Note: the PDK is modified. The flow below ran on IHP SG13G2 with a modified .lib file, in which the cells' delays, pin capacitances and power were randomly rescaled. The results are therefore not those of the original IHP SG13G2. The other PDK files (.lef, .gds, wire RC) are unchanged.

File: src/rtl/rx_fifo_ctrl_pkg.sv
// Shared types for the RX FIFO write-side controller: FSM state encoding and drop reason codes.
package rx_fifo_ctrl_pkg;

    typedef logic [1:0] rxc_state_t;

    localparam rxc_state_t IDLE    = 2'd0;
    localparam rxc_state_t WRITE   = 2'd1;
    localparam rxc_state_t DISCARD = 2'd2;
    localparam rxc_state_t COMMIT  = 2'd3;

    typedef enum logic [2:0] {
        NONE      = 3'd0,
        BAD_FRAME = 3'd1,
        OVERFLOW  = 3'd2,
        TOO_LONG  = 3'd3,
        TOO_SHORT = 3'd4,
        NO_ROOM   = 3'd5
    } drop_reason_t;

endpackage

File: src/rtl/rx_fifo_wr_ctrl.sv
// Streams RX MAC frames into the packet FIFO and commits (latch_addr) or rewinds (drop_pckt) each one.
// Define RX_FIFO_WR_CTRL_STATS_EN to add good/drop/overflow statistics counters.
module rx_fifo_wr_ctrl
    import rx_fifo_ctrl_pkg::*;
#(
    parameter int DATA_WIDTH  = 8,
    parameter int MIN_PKT_LEN = 64,
    parameter int MAX_PKT_LEN = 1518,
    parameter int LEN_WIDTH   = 16,
    parameter int STAT_WIDTH  = 32
) (
    input  logic                  clk,
    input  logic                  reset_n,
    input  logic [DATA_WIDTH-1:0] s_axis_tdata,
    input  logic                  s_axis_tvalid,
    input  logic                  s_axis_tlast,
    input  logic                  s_axis_tuser,
    output logic                  s_axis_tready,
    output logic [DATA_WIDTH-1:0] fifo_data,
    output logic                  fifo_wr_en,
    output logic                  fifo_latch_addr,
    output logic                  fifo_drop_pckt,
    input  logic                  fifo_full,
    input  logic                  fifo_almost_full,
    output logic                  pkt_done,
    output logic                  pkt_dropped,
`ifdef RX_FIFO_WR_CTRL_STATS_EN
    output logic [STAT_WIDTH-1:0] stat_good_cnt,
    output logic [STAT_WIDTH-1:0] stat_drop_cnt,
    output logic [STAT_WIDTH-1:0] stat_ovf_cnt,
`endif
    output logic [2:0]            drop_reason
);

    localparam logic [LEN_WIDTH-1:0] MIN_LEN = LEN_WIDTH'(MIN_PKT_LEN);
    localparam logic [LEN_WIDTH-1:0] MAX_LEN = LEN_WIDTH'(MAX_PKT_LEN);

    rxc_state_t           state;
    logic [LEN_WIDTH-1:0] len;
    logic                 err;
    logic                 tuser_last;
    drop_reason_t         reason;

    logic                 accept;
    logic                 ovf_now;
    logic                 len_at_max;
    logic [LEN_WIDTH-1:0] len_inc;
    logic                 wr_now;
    logic                 too_long_now;
    drop_reason_t         commit_reason;
    logic                 commit_drop;

    assign s_axis_tready = (state != COMMIT);
    assign accept        = s_axis_tvalid & s_axis_tready;
    // A write presented while the FIFO is full is lost, so the frame can no longer be committed.
    assign ovf_now       = fifo_wr_en & fifo_full;
    assign len_at_max    = (len >= MAX_LEN);
    assign len_inc       = (len == '1) ? len : len + 1'b1;

    // NOTE: every signal assigned in always_comb gets a default first, so no latch is inferred.
    always_comb begin
        wr_now       = 1'b0;
        too_long_now = 1'b0;
        case (state)
            IDLE: wr_now = accept & ~fifo_almost_full;
            WRITE: begin
                too_long_now = accept & len_at_max & ~ovf_now;
                wr_now       = accept & ~len_at_max & ~ovf_now;
            end
            default: ;
        endcase
    end

    // Earlier recorded errors win; commit-time checks only classify an otherwise clean frame.
    always_comb begin
        commit_reason = NONE;
        if (err)
            commit_reason = reason;
        else if (ovf_now)
            commit_reason = OVERFLOW;
        else if (tuser_last)
            commit_reason = BAD_FRAME;
        else if (len < MIN_LEN)
            commit_reason = TOO_SHORT;
    end

    assign commit_drop = (commit_reason != NONE);

    // NOTE: sequential state uses non-blocking assignments so every register samples pre-edge values.
    always_ff @(posedge clk or negedge reset_n) begin
        if (!reset_n) begin
            state           <= IDLE;
            len             <= '0;
            err             <= 1'b0;
            tuser_last      <= 1'b0;
            reason          <= NONE;
            fifo_data       <= '0;
            fifo_wr_en      <= 1'b0;
            fifo_latch_addr <= 1'b0;
            fifo_drop_pckt  <= 1'b0;
            pkt_done        <= 1'b0;
            pkt_dropped     <= 1'b0;
            drop_reason     <= 3'd0;
        end else begin
            fifo_wr_en      <= wr_now;
            fifo_latch_addr <= 1'b0;
            fifo_drop_pckt  <= 1'b0;
            pkt_done        <= 1'b0;
            pkt_dropped     <= 1'b0;
            drop_reason     <= 3'd0;
            if (wr_now)
                fifo_data <= s_axis_tdata;
            if (accept)
                tuser_last <= s_axis_tuser & s_axis_tlast;

            case (state)
                IDLE: begin
                    if (accept) begin
                        len    <= LEN_WIDTH'(1);
                        err    <= fifo_almost_full;
                        reason <= fifo_almost_full ? NO_ROOM : NONE;
                        if (s_axis_tlast)
                            state <= COMMIT;
                        else
                            state <= fifo_almost_full ? DISCARD : WRITE;
                    end
                end
                WRITE: begin
                    if (ovf_now) begin
                        err    <= 1'b1;
                        reason <= OVERFLOW;
                    end else if (too_long_now) begin
                        err    <= 1'b1;
                        reason <= TOO_LONG;
                    end
                    if (accept)
                        len <= len_inc;
                    if (accept && s_axis_tlast)
                        state <= COMMIT;
                    else if (ovf_now || too_long_now)
                        state <= DISCARD;
                end
                DISCARD: begin
                    if (accept) begin
                        len <= len_inc;
                        if (s_axis_tlast)
                            state <= COMMIT;
                    end
                end
                COMMIT: begin
                    pkt_done        <= 1'b1;
                    pkt_dropped     <= commit_drop;
                    fifo_drop_pckt  <= commit_drop;
                    fifo_latch_addr <= ~commit_drop;
                    drop_reason     <= commit_reason;
                    reason          <= commit_reason;
                    state           <= IDLE;
                end
                default: state <= IDLE;
            endcase
        end
    end

`ifdef RX_FIFO_WR_CTRL_STATS_EN
    always_ff @(posedge clk or negedge reset_n) begin
        if (!reset_n) begin
            stat_good_cnt <= '0;
            stat_drop_cnt <= '0;
            stat_ovf_cnt  <= '0;
        end else if (state == COMMIT) begin
            if (commit_drop)
                stat_drop_cnt <= stat_drop_cnt + 1'b1;
            else
                stat_good_cnt <= stat_good_cnt + 1'b1;
            if (commit_reason == OVERFLOW || commit_reason == NO_ROOM)
                stat_ovf_cnt <= stat_ovf_cnt + 1'b1;
        end
    end
`endif

endmodule

File: config.mk
export PLATFORM = ihp-sg13g2
export DESIGN_NAME = rx_fifo_wr_ctrl
export DESIGN_NICKNAME = d
export VERILOG_FILES = /design/src/rtl/rx_fifo_ctrl_pkg.sv /design/src/rtl/rx_fifo_wr_ctrl.sv
export SDC_FILE = /design/constraint.sdc
export NUM_CORES = 1
export LEC_CHECK = 0
export ABC_CLOCK_PERIOD_IN_PS = 3400
export BUFFER_PORTS_ARGS = -buffer_cell sg13g2_buf_2
export CAP_MARGIN = 20
export CORE_MARGIN = 22
export CORE_UTILIZATION = 40
export CTS_CLUSTER_DIAMETER = 150
export DETAILED_ROUTE_END_ITERATION = 16
export LIB_FILES = /design/modified/sg13g2_stdcell_typ_1p20V_25C.lib
export SLEW_MARGIN = 40
export SYNTH_ARGS = -nofsm -noshare
export SYNTH_HDL_FRONTEND = slang
export SYNTH_SLANG_ARGS = --single-unit
File: constraint.sdc
create_clock -name clk -period 3.4 [get_ports clk]
set_clock_uncertainty 0.2 [all_clocks]
set_input_delay 0.17 -clock clk [delete_from_list [all_inputs] [get_ports clk]]
set_output_delay 0.17 -clock clk [all_outputs]
set_load 0.03 [all_outputs]
File: ihp-sg13g2_excerpts/config.mk
# From ihp-sg13g2/config.mk (excerpt)
# A value set with ?= is a default, which the design's own settings replace.
export DONT_USE_CELLS += \
sg13g2_lgcp_1 \
sg13g2_sighold \
sg13g2_slgcp_1 \
sg13g2_dfrbp_2
export IO_PLACER_V ?= Metal2
export IO_PLACER_H ?= Metal3
export MIN_ROUTING_LAYER    ?= Metal2
export MAX_ROUTING_LAYER    ?= Metal5
File: ihp-sg13g2_excerpts/tech.lef
# From ihp-sg13g2/lef/sg13g2_tech.lef (excerpt)
LAYER Metal2
  TYPE ROUTING ;
  DIRECTION VERTICAL ;
  PITCH 0.48 ;
  WIDTH 0.20 ;
END Metal2
LAYER Metal3
  TYPE ROUTING ;
  DIRECTION HORIZONTAL ;
  PITCH 0.42 ;
  WIDTH 0.20 ;
END Metal3
LAYER Metal4
  TYPE ROUTING ;
  DIRECTION VERTICAL ;
  PITCH 0.48 ;
  WIDTH 0.20 ;
END Metal4
LAYER Metal5
  TYPE ROUTING ;
  DIRECTION HORIZONTAL ;
  PITCH 0.42 ;
  WIDTH 0.20 ;
END Metal5
# From ihp-sg13g2/lef/sg13g2_stdcell.lef (excerpt)
SITE CoreSite
  CLASS CORE ;
  SIZE 0.48 BY 3.78 ;
END CoreSite
File: ihp-sg13g2_excerpts/setRC.tcl
# From ihp-sg13g2/setRC.tcl (excerpt)
# kohm/um and pF/um, for estimates until the routed wires are extracted.
set_layer_rc -layer Metal2 -resistance 2.53519E-03 -capacitance 1.69121E-04
set_layer_rc -layer Metal3 -resistance 1.54329E-03 -capacitance 1.82832E-04
set_layer_rc -layer Metal4 -resistance 6.31424E-04 -capacitance 1.66454E-04
set_layer_rc -layer Metal5 -resistance 6.84051E-04 -capacitance 8.57431E-05
set_wire_rc -signal -resistance 2.07259E-03 -capacitance 1.73072E-04
set_wire_rc -clock -resistance 2.48603E-03 -capacitance 1.44812E-04
File: ihp-sg13g2_excerpts/modified/cells.lib
/* modified .lib (not the original values) */
/* Excerpt of the modified library that the flow read. Cells: for some kinds of gate, the type with
   the most total area after synthesis of the first run. It also covers part of the worst setup path
   after synthesis of the first run. Delay tables are given for some arcs of that path, cut to the
   rows and columns near its slews and loads. The other tables are samples, cut to their first index
   points. Everything else is left out. */
/* /design/modified/sg13g2_stdcell_typ_1p20V_25C.lib (modified) */
library (sg13g2_stdcell_typ_1p20V_25C) {
  delay_model : table_lookup;
  capacitive_load_unit (1,pf);
  leakage_power_unit : "1pW";
  time_unit : "1ns";
  voltage_unit : "1V";
  nom_voltage : 1.2;
  power_lut_template (POWER_7x7ds1) {
    variable_1 : input_transition_time;
    variable_2 : total_output_net_capacitance;
  }
  lu_table_template (TIMING_DELAY_7x7ds1) {
    variable_1 : input_net_transition;
    variable_2 : total_output_net_capacitance;
  }
  power_lut_template (passive_POWER_7x1ds1) {
    variable_1 : input_transition_time;
  }
  cell (sg13g2_a21oi_1) {
    area : 9.072;
    cell_leakage_power : 207.203;
    pin (Y) {
      direction : "output";
      function : "!((A1*A2)+B1)";
      timing () {
        related_pin : "A1";
        timing_sense : negative_unate;
        timing_type : combinational;
        cell_rise (TIMING_DELAY_7x7ds1) {
          index_1 ("0.0186, 0.0966, 0.174");
          index_2 ("0.001, 0.0234");
          values ( \
            "0.0318989, 0.121518", \
            "0.0494005, 0.14359", \
            "0.0589809, 0.162147" \
          );
        }
      }
    }
    pin (A1) {
      direction : "input";
      capacitance : 0.00346601;
      rise_capacitance : 0.00343381;
      fall_capacitance : 0.00349821;
    }
    pin (A2) {
      direction : "input";
      capacitance : 0.00350691;
      rise_capacitance : 0.00356019;
      fall_capacitance : 0.00345363;
    }
    pin (B1) {
      direction : "input";
      capacitance : 0.00331003;
      rise_capacitance : 0.00339112;
      fall_capacitance : 0.00322896;
    }
  }
  cell (sg13g2_and4_1) {
    area : 14.5152;
    cell_leakage_power : 311.413;
    pin (X) {
      direction : "output";
      function : "(A*B*C*D)";
      timing () {
        related_pin : "A";
        timing_sense : positive_unate;
        timing_type : combinational;
        cell_rise (TIMING_DELAY_7x7ds1) {
          index_1 ("0.0186, 0.0966, 0.174");
          index_2 ("0.001, 0.0234");
          values ( \
            "0.0841994, 0.145521", \
            "0.106456, 0.168286", \
            "0.124634, 0.187142" \
          );
        }
      }
    }
    pin (A) {
      direction : "input";
      capacitance : 0.00350726;
      rise_capacitance : 0.00348747;
      fall_capacitance : 0.00352705;
    }
    pin (B) {
      direction : "input";
      capacitance : 0.00369377;
      rise_capacitance : 0.00374478;
      fall_capacitance : 0.00364274;
    }
    pin (C) {
      direction : "input";
      capacitance : 0.00368696;
      rise_capacitance : 0.00375176;
      fall_capacitance : 0.00362217;
    }
    pin (D) {
      direction : "input";
      capacitance : 0.00369874;
      rise_capacitance : 0.00377751;
      fall_capacitance : 0.00361996;
    }
  }
  cell (sg13g2_buf_4) {
    area : 14.5152;
    cell_leakage_power : 705.07;
    pin (X) {
      direction : "output";
      function : "A";
      timing () {
        related_pin : "A";
        timing_sense : positive_unate;
        timing_type : combinational;
        cell_rise (TIMING_DELAY_7x7ds1) {
          index_1 ("0.0186, 0.0966");
          index_2 ("0.001, 0.0936, 0.156");
          values ( \
            "0.0503125, 0.103995, 0.135251", \
            "0.079919, 0.134441, 0.165534" \
          );
        }
      }
    }
    pin (A) {
      direction : "input";
      capacitance : 0.00477577;
      rise_capacitance : 0.00497837;
      fall_capacitance : 0.00457319;
    }
  }
  cell (sg13g2_dfrbpq_1) {
    area : 48.9888;
    cell_leakage_power : 684.091;
    pin (Q) {
      direction : "output";
      function : "IQ";
      timing () {
        related_pin : "CLK";
        timing_sense : non_unate;
        timing_type : rising_edge;
        cell_rise (TIMING_DELAY_7x7ds1) {
          index_1 ("0.0186, 0.0966");
          index_2 ("0.001, 0.0234, 0.039");
          values ( \
            "0.134428, 0.190538, 0.22779", \
            "0.166739, 0.223344, 0.260695" \
          );
        }
      }
    }
    pin (CLK) {
      direction : "input";
      capacitance : 0.00401604;
      rise_capacitance : 0.00430556;
      fall_capacitance : 0.00367826;
      internal_power () {
        rise_power (passive_POWER_7x1ds1) {
          index_1 ("0.0186, 0.0966");
          values ( \
            "0.00773276, 0.00746235" \
          );
        }
      }
    }
    pin (D) {
      direction : "input";
      capacitance : 0.00205845;
      rise_capacitance : 0.00204382;
      fall_capacitance : 0.00207309;
    }
    pin (RESET_B) {
      direction : "input";
      capacitance : 0.00737566;
      rise_capacitance : 0.00739006;
      fall_capacitance : 0.00736365;
    }
    ff (IQ,IQN) {
      clear : "RESET_B'";
      clocked_on : "CLK";
      next_state : "D";
    }
  }
  cell (sg13g2_inv_1) {
    area : 5.4432;
    cell_leakage_power : 182.709;
    pin (Y) {
      direction : "output";
      function : "!(A)";
      timing () {
        related_pin : "A";
        timing_sense : negative_unate;
        timing_type : combinational;
        cell_rise (TIMING_DELAY_7x7ds1) {
          index_1 ("0.0186, 0.0966");
          index_2 ("0.001, 0.0234");
          values ( \
            "0.0152179, 0.0628237", \
            "0.0294767, 0.0942605" \
          );
        }
      }
    }
    pin (A) {
      direction : "input";
      capacitance : 0.00364166;
      rise_capacitance : 0.00370738;
      fall_capacitance : 0.00357595;
    }
  }
  cell (sg13g2_mux2_1) {
    area : 18.144;
    cell_leakage_power : 596.14;
    pin (X) {
      direction : "output";
      function : "(!S*A0)+(S*A1)";
      timing () {
        related_pin : "A0";
        timing_sense : positive_unate;
        timing_type : combinational;
        cell_rise (TIMING_DELAY_7x7ds1) {
          index_1 ("0.0186, 0.0966, 0.174");
          index_2 ("0.001, 0.0234, 0.039");
          values ( \
            "0.0552114, 0.104564, 0.135585", \
            "0.0800298, 0.129615, 0.160704", \
            "0.0969185, 0.147128, 0.178316" \
          );
        }
      }
    }
    pin (A0) {
      direction : "input";
      capacitance : 0.00339227;
      rise_capacitance : 0.00344407;
      fall_capacitance : 0.00334046;
    }
    pin (A1) {
      direction : "input";
      capacitance : 0.00351922;
      rise_capacitance : 0.00357082;
      fall_capacitance : 0.00346763;
    }
    pin (S) {
      direction : "input";
      capacitance : 0.00616138;
      rise_capacitance : 0.00621784;
      fall_capacitance : 0.00610492;
    }
  }
  cell (sg13g2_nand2_1) {
    area : 7.2576;
    cell_leakage_power : 116.994;
    pin (Y) {
      direction : "output";
      function : "!(A*B)";
    }
    pin (A) {
      direction : "input";
      capacitance : 0.00346312;
      rise_capacitance : 0.00351317;
      fall_capacitance : 0.00341306;
    }
    pin (B) {
      direction : "input";
      capacitance : 0.00357374;
      rise_capacitance : 0.00371524;
      fall_capacitance : 0.00343224;
    }
  }
  cell (sg13g2_nand4_1) {
    area : 10.8864;
    pin (Y) {
      direction : "output";
      function : "!(A*B*C*D)";
      timing () {
        related_pin : "B";
        timing_sense : negative_unate;
        timing_type : combinational;
        cell_fall (TIMING_DELAY_7x7ds1) {
          index_1 ("0.0186, 0.0966, 0.174");
          index_2 ("0.001, 0.0234");
          values ( \
            "0.0448706, 0.156995", \
            "0.0611758, 0.177172", \
            "0.0727877, 0.196305" \
          );
        }
      }
    }
    pin (A) {
      direction : "input";
      capacitance : 0.00344524;
      rise_capacitance : 0.00348296;
      fall_capacitance : 0.0034075;
    }
    pin (B) {
      direction : "input";
      capacitance : 0.00361241;
      rise_capacitance : 0.00372838;
      fall_capacitance : 0.00349643;
    }
    pin (C) {
      direction : "input";
      capacitance : 0.00363488;
      rise_capacitance : 0.0037661;
      fall_capacitance : 0.00350366;
    }
    pin (D) {
      direction : "input";
      capacitance : 0.00359921;
      rise_capacitance : 0.00374552;
      fall_capacitance : 0.0034529;
    }
  }
  cell (sg13g2_nor2_1) {
    area : 7.2576;
    cell_leakage_power : 242.966;
    pin (Y) {
      direction : "output";
      function : "!(A+B)";
      internal_power () {
        related_pin : "B";
        rise_power (POWER_7x7ds1) {
          index_1 ("0.0186, 0.0966");
          index_2 ("0.001, 0.0234, 0.039");
          values ( \
            "0.00156733, 0.00186049, 0.00186224", \
            "0.0015088, 0.00168276, 0.00170768" \
          );
        }
      }
    }
    pin (A) {
      direction : "input";
      capacitance : 0.0035576;
      rise_capacitance : 0.00352425;
      fall_capacitance : 0.00359094;
    }
    pin (B) {
      direction : "input";
      capacitance : 0.0034153;
      rise_capacitance : 0.00350154;
      fall_capacitance : 0.00332905;
    }
  }
  cell (sg13g2_nor3_2) {
    area : 16.3296;
    pin (Y) {
      direction : "output";
      function : "!(A+B+C)";
      timing () {
        related_pin : "C";
        timing_sense : negative_unate;
        timing_type : combinational;
        cell_fall (TIMING_DELAY_7x7ds1) {
          index_1 ("0.0186, 0.0966");
          index_2 ("0.001, 0.0468");
          values ( \
            "0.0234499, 0.0802915", \
            "0.0464278, 0.129963" \
          );
        }
      }
    }
    pin (A) {
      direction : "input";
      capacitance : 0.00673884;
      rise_capacitance : 0.00666187;
      fall_capacitance : 0.0068158;
    }
    pin (B) {
      direction : "input";
      capacitance : 0.00672961;
      rise_capacitance : 0.00672768;
      fall_capacitance : 0.00673152;
    }
    pin (C) {
      direction : "input";
      capacitance : 0.00651906;
      rise_capacitance : 0.00671949;
      fall_capacitance : 0.00631863;
    }
  }
  cell (sg13g2_nor4_2) {
    area : 21.7728;
    pin (Y) {
      direction : "output";
      function : "!(A+B+C+D)";
      timing () {
        related_pin : "A";
        timing_sense : negative_unate;
        timing_type : combinational;
        cell_rise (TIMING_DELAY_7x7ds1) {
          index_1 ("0.0966, 0.174");
          index_2 ("0.001, 0.0468");
          values ( \
            "0.146226, 0.440968", \
            "0.164046, 0.46187" \
          );
        }
      }
      timing () {
        related_pin : "C";
        timing_sense : negative_unate;
        timing_type : combinational;
        cell_rise (TIMING_DELAY_7x7ds1) {
          index_1 ("0.0186, 0.0966");
          index_2 ("0.001, 0.0468");
          values ( \
            "0.0978939, 0.392161", \
            "0.123227, 0.420113" \
          );
        }
      }
    }
    pin (A) {
      direction : "input";
      capacitance : 0.00673789;
      rise_capacitance : 0.00666005;
      fall_capacitance : 0.00681572;
    }
    pin (B) {
      direction : "input";
      capacitance : 0.00668908;
      rise_capacitance : 0.00666878;
      fall_capacitance : 0.00670936;
    }
    pin (C) {
      direction : "input";
      capacitance : 0.00663631;
      rise_capacitance : 0.00666918;
      fall_capacitance : 0.00660344;
    }
    pin (D) {
      direction : "input";
      capacitance : 0.00647474;
      rise_capacitance : 0.00669086;
      fall_capacitance : 0.00625863;
    }
  }
  cell (sg13g2_o21ai_1) {
    area : 9.072;
    cell_leakage_power : 226.686;
    pin (Y) {
      direction : "output";
      function : "!((A1+A2)*B1)";
      timing () {
        related_pin : "A1";
        timing_sense : negative_unate;
        timing_type : combinational;
        cell_rise (TIMING_DELAY_7x7ds1) {
          index_1 ("0.0186, 0.0966");
          index_2 ("0.001, 0.0234, 0.039");
          values ( \
            "0.0427786, 0.143121, 0.21183", \
            "0.0610229, 0.16386, 0.23275" \
          );
        }
      }
      internal_power () {
        related_pin : "B1";
        rise_power (POWER_7x7ds1) {
          index_1 ("0.0186, 0.0966");
          index_2 ("0.001, 0.0234");
          values ( \
            "0.00231303, 0.00301445", \
            "0.00210356, 0.00269209" \
          );
        }
      }
    }
    pin (A1) {
      direction : "input";
      capacitance : 0.00407958;
      rise_capacitance : 0.00419166;
      fall_capacitance : 0.00396749;
    }
    pin (A2) {
      direction : "input";
      capacitance : 0.00404213;
      rise_capacitance : 0.00426832;
      fall_capacitance : 0.00381593;
    }
    pin (B1) {
      direction : "input";
      capacitance : 0.00388365;
      rise_capacitance : 0.00399254;
      fall_capacitance : 0.00377476;
    }
  }
  cell (sg13g2_or2_1) {
    area : 9.072;
    cell_leakage_power : 186.13;
    pin (X) {
      direction : "output";
      function : "(A+B)";
    }
    pin (A) {
      direction : "input";
      capacitance : 0.00328344;
      rise_capacitance : 0.00327087;
      fall_capacitance : 0.00329599;
    }
    pin (B) {
      direction : "input";
      capacitance : 0.00305517;
      rise_capacitance : 0.00312412;
      fall_capacitance : 0.00298621;
    }
  }
  cell (sg13g2_or2_2) {
    area : 10.8864;
    pin (X) {
      direction : "output";
      function : "(A+B)";
      timing () {
        related_pin : "B";
        timing_sense : positive_unate;
        timing_type : combinational;
        cell_rise (TIMING_DELAY_7x7ds1) {
          index_1 ("0.174, 0.3294, 0.6408");
          index_2 ("0.001, 0.0468");
          values ( \
            "0.129754, 0.204739", \
            "0.167809, 0.247324", \
            "0.222018, 0.311308" \
          );
        }
      }
    }
    pin (A) {
      direction : "input";
      capacitance : 0.0032666;
      rise_capacitance : 0.00325101;
      fall_capacitance : 0.0032822;
    }
    pin (B) {
      direction : "input";
      capacitance : 0.00303723;
      rise_capacitance : 0.00310692;
      fall_capacitance : 0.00296752;
    }
  }
}
(results with the modified .lib)
# Use of the excerpt's cells after synthesis of the first run
[synth_cells_by_type] lib_cell="dfrbpq_1" count=38 area_um2=1861.6
[synth_cells_by_type] lib_cell="nor2_1" count=24 area_um2=174.2
[synth_cells_by_type] lib_cell="o21ai_1" count=19 area_um2=172.4
[synth_cells_by_type] lib_cell="a21oi_1" count=18 area_um2=163.3
[synth_cells_by_type] lib_cell="mux2_1" count=9 area_um2=163.3
[synth_cells_by_type] lib_cell="nand2_1" count=17 area_um2=123.4
[synth_cells_by_type] lib_cell="inv_1" count=14 area_um2=76.2
[synth_cells_by_type] lib_cell="nand4_1" count=5 area_um2=54.4
[synth_cells_by_type] lib_cell="and4_1" count=3 area_um2=43.5
[synth_cells_by_type] lib_cell="buf_4" count=3 area_um2=43.5
[synth_cells_by_type] lib_cell="nor4_2" count=2 area_um2=43.5
[synth_cells_by_type] lib_cell="or2_1" count=4 area_um2=36.3
[synth_cells_by_type] lib_cell="nor3_2" count=2 area_um2=32.7
[synth_cells_by_type] lib_cell="or2_2" count=1 area_um2=10.9
[synth_cells_by_type] lib_cell="other types (17)" count=57 area_um2=585.9
[synth_cells_by_type] lib_cell="all cells" count=216 area_um2=3585.1

# Cell delays on the worst setup path before layout of the first run
# Ideal clock, no wire load.
[synth_path_start] path_type="reg-to-reg" launch_clk_at_ns=0.0000
[synth_arcs] lib_cell="dfrbpq_1" arc="CLK -> Q" edge_in_out="rise -> rise" input_transition_ns=0.0000 fanout=8 output_load_pF=0.0290 arc_delay_ns=0.1962 t_out_ns=0.1962
[synth_arcs] lib_cell="nand4_1" arc="B -> Y" edge_in_out="rise -> fall" input_transition_ns=0.1081 fanout=3 output_load_pF=0.0137 arc_delay_ns=0.1294 t_out_ns=0.3256
[synth_arcs] lib_cell="nor4_2" arc="A -> Y" edge_in_out="fall -> rise" input_transition_ns=0.1186 fanout=6 output_load_pF=0.0202 arc_delay_ns=0.2755 t_out_ns=0.6010
[synth_arcs] lib_cell="or2_2" arc="B -> X" edge_in_out="rise -> rise" input_transition_ns=0.2502 fanout=3 output_load_pF=0.0138 arc_delay_ns=0.1699 t_out_ns=0.7710
[synth_arcs] lib_cell="nor3_2" arc="C -> Y" edge_in_out="rise -> fall" input_transition_ns=0.0507 fanout=1 output_load_pF=0.0066 arc_delay_ns=0.0412 t_out_ns=0.8122
[synth_arcs] lib_cell="nor4_2" arc="C -> Y" edge_in_out="fall -> rise" input_transition_ns=0.0390 fanout=1 output_load_pF=0.0020 arc_delay_ns=0.1112 t_out_ns=0.9234
[synth_path_end] t_arrival_ns=0.9234 required_ns=3.0815 setup_slack_ns=2.1581

(results with the modified .lib)
==> results of run 1 <==
layer usage:
layer | share of wire | global-route usage | vias to the layer above | routed length [um]
Metal5 | 0.00085 | 0 | - | 6
Metal4 | 0.026 | 0 | 2 | 182
Metal2 | 0.55 | 0.137 | 820 | 3850
Metal3 | 0.43 | 0.0793 | 29 | 3000
Metal1 | - | - | 926 | -
cells by family (layout without fill, tap and decap cells):
logic type | count (synthesis) | in the layout | share of synthesized area
compound gates | 46 | 46 | 0.125
buf+inv | 20 | 81 | 0.0400
flops | 38 | 38 | 0.519
mux | 9 | 9 | 0.0455
simple gates | 103 | 103 | 0.270
worst max path at each step:
stage               slack, ns  cells past startpoint      endpoint     start
floorplan                2.16                      5        len[9]    len[5]
global route             1.90                      6  fifo_data[4]   len[11]
CTS                      1.99                      7  fifo_data[7]  state[1]
global placement         2.05                      6  fifo_data[1]   len[11]
finish                   2.01                      7  fifo_data[5]  state[1]
detailed placement       2.00                      7  fifo_data[0]  state[1]
cell type report:
cell class | count | share of cell area
Inverter | 14 | 0.0180
Clock inverter | 2 | 0.00257
Timing Repair Buffer | 56 | 0.137
Multi-Input combinational cell | 158 | 0.373
Sequential cell | 38 | 0.439
Clock buffer | 9 | 0.0308
through the flow:
| stage | instances | hold slack, ns |
|---|---|---|
| floorplan | 216 | 0.0223 |
| global placement | 253 | 0.0411 |
| detailed placement | 253 | 0.0423 |
| CTS | 277 | 0.0460 |
| global route | 277 | 0.0510 |
| finish | 277 | 0.0469 |
report_power, final:
group | total (mW) | internal [mW] | switching [mW]
clock | 0.231 | 0.109 | 0.122
sequential | 0.626 | 0.556 | 0.0693
combinational | 0.464 | 0.180 | 0.284
registers in the layout, indices dropped and copies added, names as in the netlist:
name             cells
reason               3
fifo_latch_addr      1
tuser_last           1
drop_reason          3
pkt_done             1
fifo_data            8
err                  1
fifo_wr_en           1
pkt_dropped          1
len                 16
state                2
placed cells by master, fill, tap and decap left out, drive strengths merged, types with 7 or more instances in the layout:
cell,count
o21ai,19
nor4,7
dlygate4sd3,13
dfrbpq,38
nor2,25
nor3,20
inv,16
nand2,19
mux2,9
buf,52
a21oi,18
repair_timing:
item	4_1_cts	5_1_grt
hold buffers	13	0
endpoints found under the hold margin	14	0
endpoints found under the setup margin	0	0
worst max-delay path: cells and delay by family (launching register included):
family	cells	cell delay [ns]
buffers and inverters	2	0.26
multiplexers	1	0.12
AO/OA/AOI/OAI	1	0.06
AND/OR/NAND/NOR	3	0.48
flip-flops	1	0.17
==> results.md, run 1 <==
### Cells and area
• final net count: 292
• sequential cell area in the final layout: 0.00186 mm^2
• Filler cells: 507
• antenna cells: 0
• fraction of layout instances using a drive strength above 1: 0.173
• core utilization of the finished layout: 0.494
• total area of multi-input combinational cells: 0.00158 mm^2
• post-synthesis to final-layout area growth: 18.3%
• fin area: 0.00424 mm^2

### Synth
• top_reg_cell synth: sg13g2_dfrbpq_1
• share of Yosys cell area claimed by the top area cell type: 0.519
• netlist area before placement: 0.00359 mm^2
• flip-flop and latch count after synthesis: 38
• mean area per synthesized cell: 16.6 um^2
• proportion of synthesized chip area in sequential cells: 0.519
• library cells used by synthesis: 31
• Syn Inst Count: 216
• most frequent cells after synthesis: 38 x sg13g2_dfrbpq_1, 24 x sg13g2_nor2_1, 19 x sg13g2_o21ai_1
• Synth area leaders: sg13g2_dfrbpq_1 52%, sg13g2_nor2_1 4.9%, sg13g2_o21ai_1 4.8%, sg13g2_a21oi_1 4.6%, sg13g2_mux2_1 4.6%
• Synth area leader: sg13g2_dfrbpq_1
• library cell with the highest instance count after synthesis: sg13g2_dfrbpq_1
• warnings from Yosys: 1
• net count of the mapped netlist: 231

### Worst setup path
• chain of cells forming the critical path: buf_1 -> nor2_1 -> nand2_1 -> nor2_1 -> a21oi_1 -> buf_1 -> mux2_1
• worst path required time: 3.27 ns
• Worst Reg-to-Reg Cells: 7
• critical path start-end classification: reg2reg
• terminus of the critical flop-to-flop path: fifo_data[5]
• critical path endpoint category: register
• peak fanout along the critical path: 8
• category of the worst setup path launch point: register
• delay of the slowest critical-path stage: 0.21 ns
• beginning of the worst register-to-register path: state[1]
• Worst path slowest cell: sg13g2_nor2_1
• worst path arrival time: 1.26 ns
• register-to-register setup slack: 2.01 ns

### Power and ir drop
• overall power: 1.32 mW
• Power Dens Cells: 311 mW/mm^2
• static leakage: 557 nW
• Peak VDD IR: 2.88 mV

### Clock tree
• TritonCTS Sinks: 38
• worst skew pair latency: 0.16 ns
• CTS Buf Count: 9
• CTS tree: built
• count of H-tree levels built during CTS: 3
• CTS root buffer: sg13g2_buf_4
• number of buffers inserted by post-CTS setup repair: 0
• clock input transition at the sequential cells of the worst setup and hold paths: 0.03 ns
• maximum count of clock buffers along a single path: 2
• CTS resizes: 0

### Timing
• Max transition margin: 0.855
• setup repair after global routing missed its margin: no
• count of endpoints failing setup in the final report: 0
• slew at the pin with the worst max-slew slack: 0.363 ns
• maximum operating frequency: 0.719 GHz
• number of max-fanout violations in the final report: 0
• final worst path period share: 0.409
• number of max-slew violations in the final report: 0
• sum of negative setup slack: 0 ns
• minimum clock period: 1.39 ns
• hold violation total from the final report: 0
• worst setup margin: 2.01 ns

### Detailed routing
• detailed-router iteration count before antenna repair: 4
• post-detailed-route count of antenna-violating nets: 0
• Via Count: 1777
• violation count after the first detailed-routing iteration: 78
• Vias/cell: 6.42
• DR DRC count: 0
• drt total wl: 7.04 mm
• routed wirelength normalized by instance count: 25.4 um

### Run status
• run status: finished clean

### Floorplanning
• die area: 0.0192 mm^2
• chip width: 139 um
• die span in y: 139 um
• core box area: 0.00858 mm^2
• standard-cell row count: 24
• well tap count: 0
• number of top-level design ports: 32
• effective utilization at floorplan: 0.418

### GRT
• final global-route overflow total: 0
• number of global-route vias before repair: 1810
• wire length of the first global-routing pass: 11.1 mm
• pin count of the biggest net entering global routing: 9
• global router's overall resource usage: 0.0524
• initial antenna violation count: 0

### Worst hold path
• Min-Delay Endpoint: reason[0]
• start point of the worst hold path: reason[0]
• worst hold path type: reg2reg
• Hold Path Stages: 2

### Place
• placement-stage worst setup slack: 2.00 ns
• quantity of I/O buffers inserted on ports: 31
• half-perimeter wire length of the detailed placement result: 5.30 mm
• Final Wtd Congestion: 0.495
• post-detailed-placement cell area: 0.00389 mm^2

### Run
• # Max-Cap Violations: 0

Power figures use the tool's default switching activity.
==> inputs of run 2 (changes only) <==
--- a/config.mk
+++ b/config.mk
@@ -5,7 +5,7 @@
 export SDC_FILE = /design/constraint.sdc
 export NUM_CORES = 1
 export LEC_CHECK = 0
-export ABC_CLOCK_PERIOD_IN_PS = 3400
+export ABC_CLOCK_PERIOD_IN_PS = 1400
 export BUFFER_PORTS_ARGS = -buffer_cell sg13g2_buf_2
 export CAP_MARGIN = 20
 export CORE_MARGIN = 22
==> constraint.sdc (replaced) <==
create_clock -name clk -period 1.4 [get_ports clk]
set_clock_uncertainty 0.2 [all_clocks]
set_input_delay 0.07 -clock clk [delete_from_list [all_inputs] [get_ports clk]]
set_output_delay 0.07 -clock clk [all_outputs]
set_load 0.03 [all_outputs]
(results with the modified .lib)
==> run 2 against run 1 <==
  * Total power rose by 150%
  * Register-to-register slack got worse by 1.9 ns
  * Maximum frequency rose by 8.5%
  * First-iteration DRC count rose by 7.7%
  * Routed wire length fell by 0.84%
  * Critical path type unchanged
  * Critical endpoint is now fifo_data[7]
  * Count of clock-buffer cells in the layout did not move
==> results.md, run 2 (synthesis results as in run 1) <==
### Run status
• run status: finished clean

### Power and ir drop
• part of the total power dissipated in combinational logic: 0.355
• overall power: 3.24 mW
• Cell Int Power: 2.07 mW
• static leakage: 546 nW
• share of power burned in registers: 0.470
• switching power: 1.17 mW
• Power Dens Cells: 744 mW/mm^2
• Peak VDD IR: 6.07 mV
• Clock Power Share: 0.175
• switching part of the total power: 0.361

### Floorplanning
• standard-cell row count: 24
• effective utilization at floorplan: 0.418
• die span in y: 139 um
• number of top-level design ports: 32
• well tap count: 0
• core box area: 0.00858 mm^2
• die area: 0.0192 mm^2
• chip width: 139 um

### Worst setup path
• chain of cells forming the critical path: nor3_1 -> buf_1 -> nand4_1 -> nor2_1 -> a21oi_1 -> buf_1 -> mux2_1
• CP dominant cell by count: sg13g2_buf_1
• critical path endpoint category: register
• worst path arrival time: 1.14 ns
• worst path required time: 1.26 ns
• Worst path slowest cell: sg13g2_dfrbpq_1
• delay of the slowest critical-path stage: 0.20 ns
• peak fanout along the critical path: 7
• critical path start-end classification: reg2reg
• category of the worst setup path launch point: register

### Place
• half-perimeter wire length of the detailed placement result: 5.44 mm
• quantity of I/O buffers inserted on ports: 31
• Final Wtd Congestion: 0.497
• placement-stage worst setup slack: 0.126 ns

### Timing
• hold violation total from the final report: 0
• minimum clock period: 1.28 ns
• maximum operating frequency: 0.781 GHz
• Fin Hold WS: 0.0444 ns
• number of max-slew violations in the final report: 0
• final worst path period share: 0.915
• count of endpoints failing setup in the final report: 0
• sum of negative setup slack: 0 ns
• setup repair after global routing missed its margin: no
• Max transition margin: 0.897
• number of max-fanout violations in the final report: 0
• worst setup margin: 0.119 ns
• slew at the pin with the worst max-slew slack: 0.259 ns

### GRT
• final global-route overflow total: 0
• initial antenna violation count: 0
• global router's overall resource usage: 0.0528
• wire length of the first global-routing pass: 11.2 mm
• number of global-route vias before repair: 1798
• pin count of the biggest net entering global routing: 9

### Cells and area
• max FFs per register: 16
• sequential cell area in the final layout: 0.00186 mm^2
• Filler cells: 513
• post-synthesis to final-layout area growth: 21.7%
• final net count: 306
• most frequent standard cell in the layout excluding fill and tap cells: sg13g2_dfrbpq_1
• largest reg by FF count: len
• fraction of layout instances using a drive strength above 1: 0.168
• largest registers: len (16), fifo_data (8)
• antenna cells: 0
• total area of multi-input combinational cells: 0.00158 mm^2
• most used cells in the layout excluding fill and tap cells: 38 x sg13g2_dfrbpq_1, 32 x sg13g2_buf_2, 24 x sg13g2_nor2_1

### Detailed routing
• violation count after the first detailed-routing iteration: 84
• post-detailed-route count of antenna-violating nets: 0
• routed wirelength normalized by instance count: 24.0 um
• DR DRC count: 0
• Vias/cell: 6.16
• drt total wl: 6.98 mm
• Via Count: 1794
• detailed-router iteration count before antenna repair: 4

### Clock tree
• TritonCTS Sinks: 38
• CTS root buffer: sg13g2_buf_4
• count of H-tree levels built during CTS: 3
• clock input transition at the sequential cells of the worst setup and hold paths: 0.03 ns
• CTS tree: built
• maximum count of clock buffers along a single path: 2
• number of buffers inserted by post-CTS setup repair: 0
• worst skew pair latency: 0.17 ns
• CTS Buf Count: 9

### Run
• # Max-Cap Violations: 0

### Worst hold path
• worst hold path type: reg2reg

run 2: cell count changes in the layout (fill, tap and decap cells not counted), sizes merged:
| cell | before | now |
|---|---|---|
| buf | 52 | 64 |
| dlygate4sd3 | 13 | 15 |
run 2: timing repair:
| action | 4_1_cts | 5_1_grt |
|---|---|---|
| endpoints found under the hold margin | 26 | 0 |
| gates resized for setup | 0 | 0 |
| hold buffers | 15 | 0 |
run 2: cell type report:
class                      instances  share of cell area
clock buffer                       9              0.0300
clock inverter                     2             0.00250
inverter                          14              0.0175
multi-input combinational        158               0.362
sequential                        38               0.427
timing repair buffer              70               0.161
run 2: critical path: cells and delay by family, from the launching register on:
kind / cells / cell delay, ns
simple gates: 3 / 0.38
buf+inv: 2 / 0.21
flops: 1 / 0.20
mux: 1 / 0.11
compound gates: 1 / 0.08
run 2: power by group through the flow:
stage	clock, mW	sequential, mW	combinational (mW)
after floorplan	0	1.65	0.635
after global placement	0	1.53	1.12
after detailed placement	0	1.53	1.14
after CTS	0.583	1.53	1.17
after global routing	0.629	1.55	1.25
final	0.566	1.53	1.15
run 2: metrics by stage:
stage | instances | utilization | area (um^2)
6_report | 291 | 0.508 | 4360
5_1_grt | 291 | 0.508 | 4360
4_1_cts | 291 | 0.508 | 4360
3_5_place_dp | 265 | 0.463 | 3980
3_3_place_gp | 265 | 0.463 | 3980
2_1_floorplan | 216 | - | 3590
run 2: final timing paths:
kind                             endpoint  cells past startpoint  slack, ns       from
max                          fifo_data[7]                      7       0.12    len[11]
min                             reason[0]                      2       0.04  reason[0]
min in group asynchronous          len[7]                      2       0.14    reset_n
min reg2reg                     reason[0]                      2       0.04  reason[0]
max in group asynchronous  drop_reason[1]                      4       0.51    reset_n
max reg2reg                  fifo_data[7]                      7       0.12    len[11]
run 2: routing by layer:
layer   wire length [um]  up-vias  track usage
Metal1                 -      954            -
Metal2              3710      799        0.141
Metal3              3030       39       0.0782
Metal4               209        2            0
Metal5                28        -            0
==> inputs of run 3 (changes only) <==
--- a/config.mk
+++ b/config.mk
@@ -5,8 +5,8 @@
 export SDC_FILE = /design/constraint.sdc
 export NUM_CORES = 1
 export LEC_CHECK = 0
-export ABC_CLOCK_PERIOD_IN_PS = 1400
-export BUFFER_PORTS_ARGS = -buffer_cell sg13g2_buf_2
+export ABC_CLOCK_PERIOD_IN_PS = 1300
+export BUFFER_PORTS_ARGS = -buffer_cell sg13g2_buf_4
 export CAP_MARGIN = 20
 export CORE_MARGIN = 22
 export CORE_UTILIZATION = 40
==> constraint.sdc (replaced) <==
create_clock -name clk -period 1.3 [get_ports clk]
set_clock_uncertainty 0.2 [all_clocks]
set_input_delay 0.065 -clock clk [delete_from_list [all_inputs] [get_ports clk]]
set_output_delay 0.065 -clock clk [all_outputs]
set_load 0.05 [all_outputs]
(results with the modified .lib)
==> run 3 against run 2 <==
  * Critical path depth did not move
  * Total power rose by 19%
  * First-iteration DRC count rose by 12%
  * Combinational power rose by 39%
  * Sequential share of layout area fell by 2.5 points
  * Critical endpoint is now fifo_data[0]
==> results.md, run 3 (synthesis results as in run 1) <==
### Run status
• run status: finished clean

### Detailed routing
• routed wirelength normalized by instance count: 24.0 um
• routed wire length on Metal3: 3.11 mm
• post-detailed-route count of antenna-violating nets: 0
• drt total wl: 7.24 mm
• Via Count: 1844
• Vias/cell: 6.13
• DR DRC count: 0
• Routed Metal2 length: 3.94 mm
• detailed-router iteration count before antenna repair: 4
• violation count after the first detailed-routing iteration: 94
• Metal4 Wirelength: 181 um

### Floorplanning
• standard-cell row count: 24
• die area: 0.0192 mm^2
• number of top-level design ports: 32
• die span in y: 139 um
• effective utilization at floorplan: 0.418
• core box area: 0.00858 mm^2
• well tap count: 0
• chip width: 139 um

### Worst setup path
• critical path endpoint category: register
• category of the worst setup path launch point: register
• worst path required time: 1.16 ns
• worst path arrival time: 1.08 ns
• dominant delay contributor by cell family on the critical path: flip-flops
• Buffers & Inverters on Critical Path: 2
• peak fanout along the critical path: 8
• critical path start-end classification: reg2reg
• number of stages on the worst setup path: 7
• Worst path slowest cell: sg13g2_dfrbpq_1
• chain of cells forming the critical path: nand4_1 -> buf_1 -> a22oi_1 -> nor2_1 -> a21oi_1 -> buf_4 -> mux2_1
• delay of the slowest critical-path stage: 0.21 ns
• Worst Reg-to-Reg Cells: 7

### Timing
• final worst path period share: 0.937
• Max transition margin: 0.907
• hold violation total from the final report: 0
• sum of negative setup slack: 0 ns
• minimum clock period: 1.22 ns
• number of max-slew violations in the final report: 0
• worst setup margin: 0.0825 ns
• count of endpoints failing setup in the final report: 0
• setup repair after global routing missed its margin: no
• number of max-fanout violations in the final report: 0
• slew at the pin with the worst max-slew slack: 0.232 ns
• maximum operating frequency: 0.821 GHz

### Cells and area
• post-synthesis to final-layout area growth: 29.1%
• number of standard cells in the layout, taps in and fillers out: 301
• antenna cells: 0
• largest reg by FF count: len
• largest registers: len (16), fifo_data (8)
• final net count: 316
• most used cells in the layout excluding fill and tap cells: 41 x sg13g2_buf_4, 38 x sg13g2_dfrbpq_1, 30 x sg13g2_buf_1
• core utilization of the finished layout: 0.540
• fraction of layout instances using a drive strength above 1: 0.179
• most frequent standard cell in the layout excluding fill and tap cells: sg13g2_buf_4
• max FFs per register: 16

### Worst hold path
• worst hold path type: reg2reg
• Hold Path Stages: 2

### GRT
• number of global-route vias before repair: 1925
• global router's overall resource usage: 0.0550
• final global-route overflow total: 0
• pin count of the biggest net entering global routing: 9
• global routing usage on Metal2: 0.139
• global routing Metal3 resource utilization: 0.0871
• wire length of the first global-routing pass: 11.7 mm
• GR Util Metal4: 0
• initial antenna violation count: 0
• layer with the highest usage: Metal2

### Clock tree
• maximum count of clock buffers along a single path: 2
• CTS Buf Count: 9
• TritonCTS Sinks: 38
• clock input transition at the sequential cells of the worst setup and hold paths: 0.04 ns
• CTS tree: built
• CTS root buffer: sg13g2_buf_4
• worst skew pair latency: 0.17 ns
• count of H-tree levels built during CTS: 3

### Power and ir drop
• Peak VDD IR: 8.34 mV
• overall power: 3.85 mW
• Power Dens Cells: 832 mW/mm^2
• static leakage: 528 nW

### Place
• placement-stage worst setup slack: 0.0687 ns
• instance count after placement with tap cells included: 275
• quantity of I/O buffers inserted on ports: 31
• half-perimeter wire length of the detailed placement result: 5.76 mm
• Final Wtd Congestion: 0.497

### Run
• # Max-Cap Violations: 0

==> run 3: cell count changes in the layout (fill, tap and decap cells not counted) <==
cell	change
sg13g2_nor4_1	-1
sg13g2_nor2_2	+1
sg13g2_nor2_1	-1
sg13g2_buf_4	+32
sg13g2_buf_1	+7
sg13g2_buf_2	-29
sg13g2_nor4_2	+1
==> run 3: repair_timing <==
item                                   CTS  global route
endpoints found under the hold margin   33             0
hold buffers                            15             0
setup endpoints to repair                0            10
setup buffers                            0             0
resized for setup                        0             3
==> run 3: worst min-delay path, delay by kind of cell, from the launching register on <==
| family | cells | cell delay [ns] |
|---|---|---|
| compound gates | 1 | 0.03 |
| flops | 1 | 0.17 |
| simple gates | 1 | 0.03 |
==> run 3: worst paths after layout <==
kind	start	to	slack, ns
max in group asynchronous	reset_n	drop_reason[2]	0.42
worst max-delay path	len[6]	fifo_data[0]	0.08
worst min register to register	reason[0]	reason[0]	0.05
worst max register to register	len[6]	fifo_data[0]	0.08
min in group asynchronous	reset_n	len[12]	0.13
worst min-delay path	reason[0]	reason[0]	0.05
==> run 3: routing by layer <==
layer	vias up	share of wire
Metal3	33	0.43
Metal1	982	-
Metal2	827	0.54
Metal5	-	0.00041
Metal4	2	0.025
==> run 3: stage by stage <==
stage	hold WS, ns	cell area, um^2
after global placement	-0.0150	4220
final	0.0473	4630
after detailed placement	-0.0110	4220
after CTS	0.0489	4610
after global routing	0.0600	4630
after floorplan	-0.0634	3590
==> run 3: where the power goes <==
group | switching (mW) | total [mW] | internal (mW)
clock | 0.326 | 0.611 | 0.285
combinational | 0.957 | 1.60 | 0.643
sequential | 0.183 | 1.64 | 1.45
==> run 3: final cells by class <==
cell class / count / area [um^2]
Multi-Input combinational cell: 158 / 1590
Clock inverter: 2 / 10.9
Timing Repair Buffer: 80 / 954
Inverter: 14 / 76.2
Clock buffer: 9 / 131
Fill cell: 492 / 3950
Sequential cell: 38 / 1860
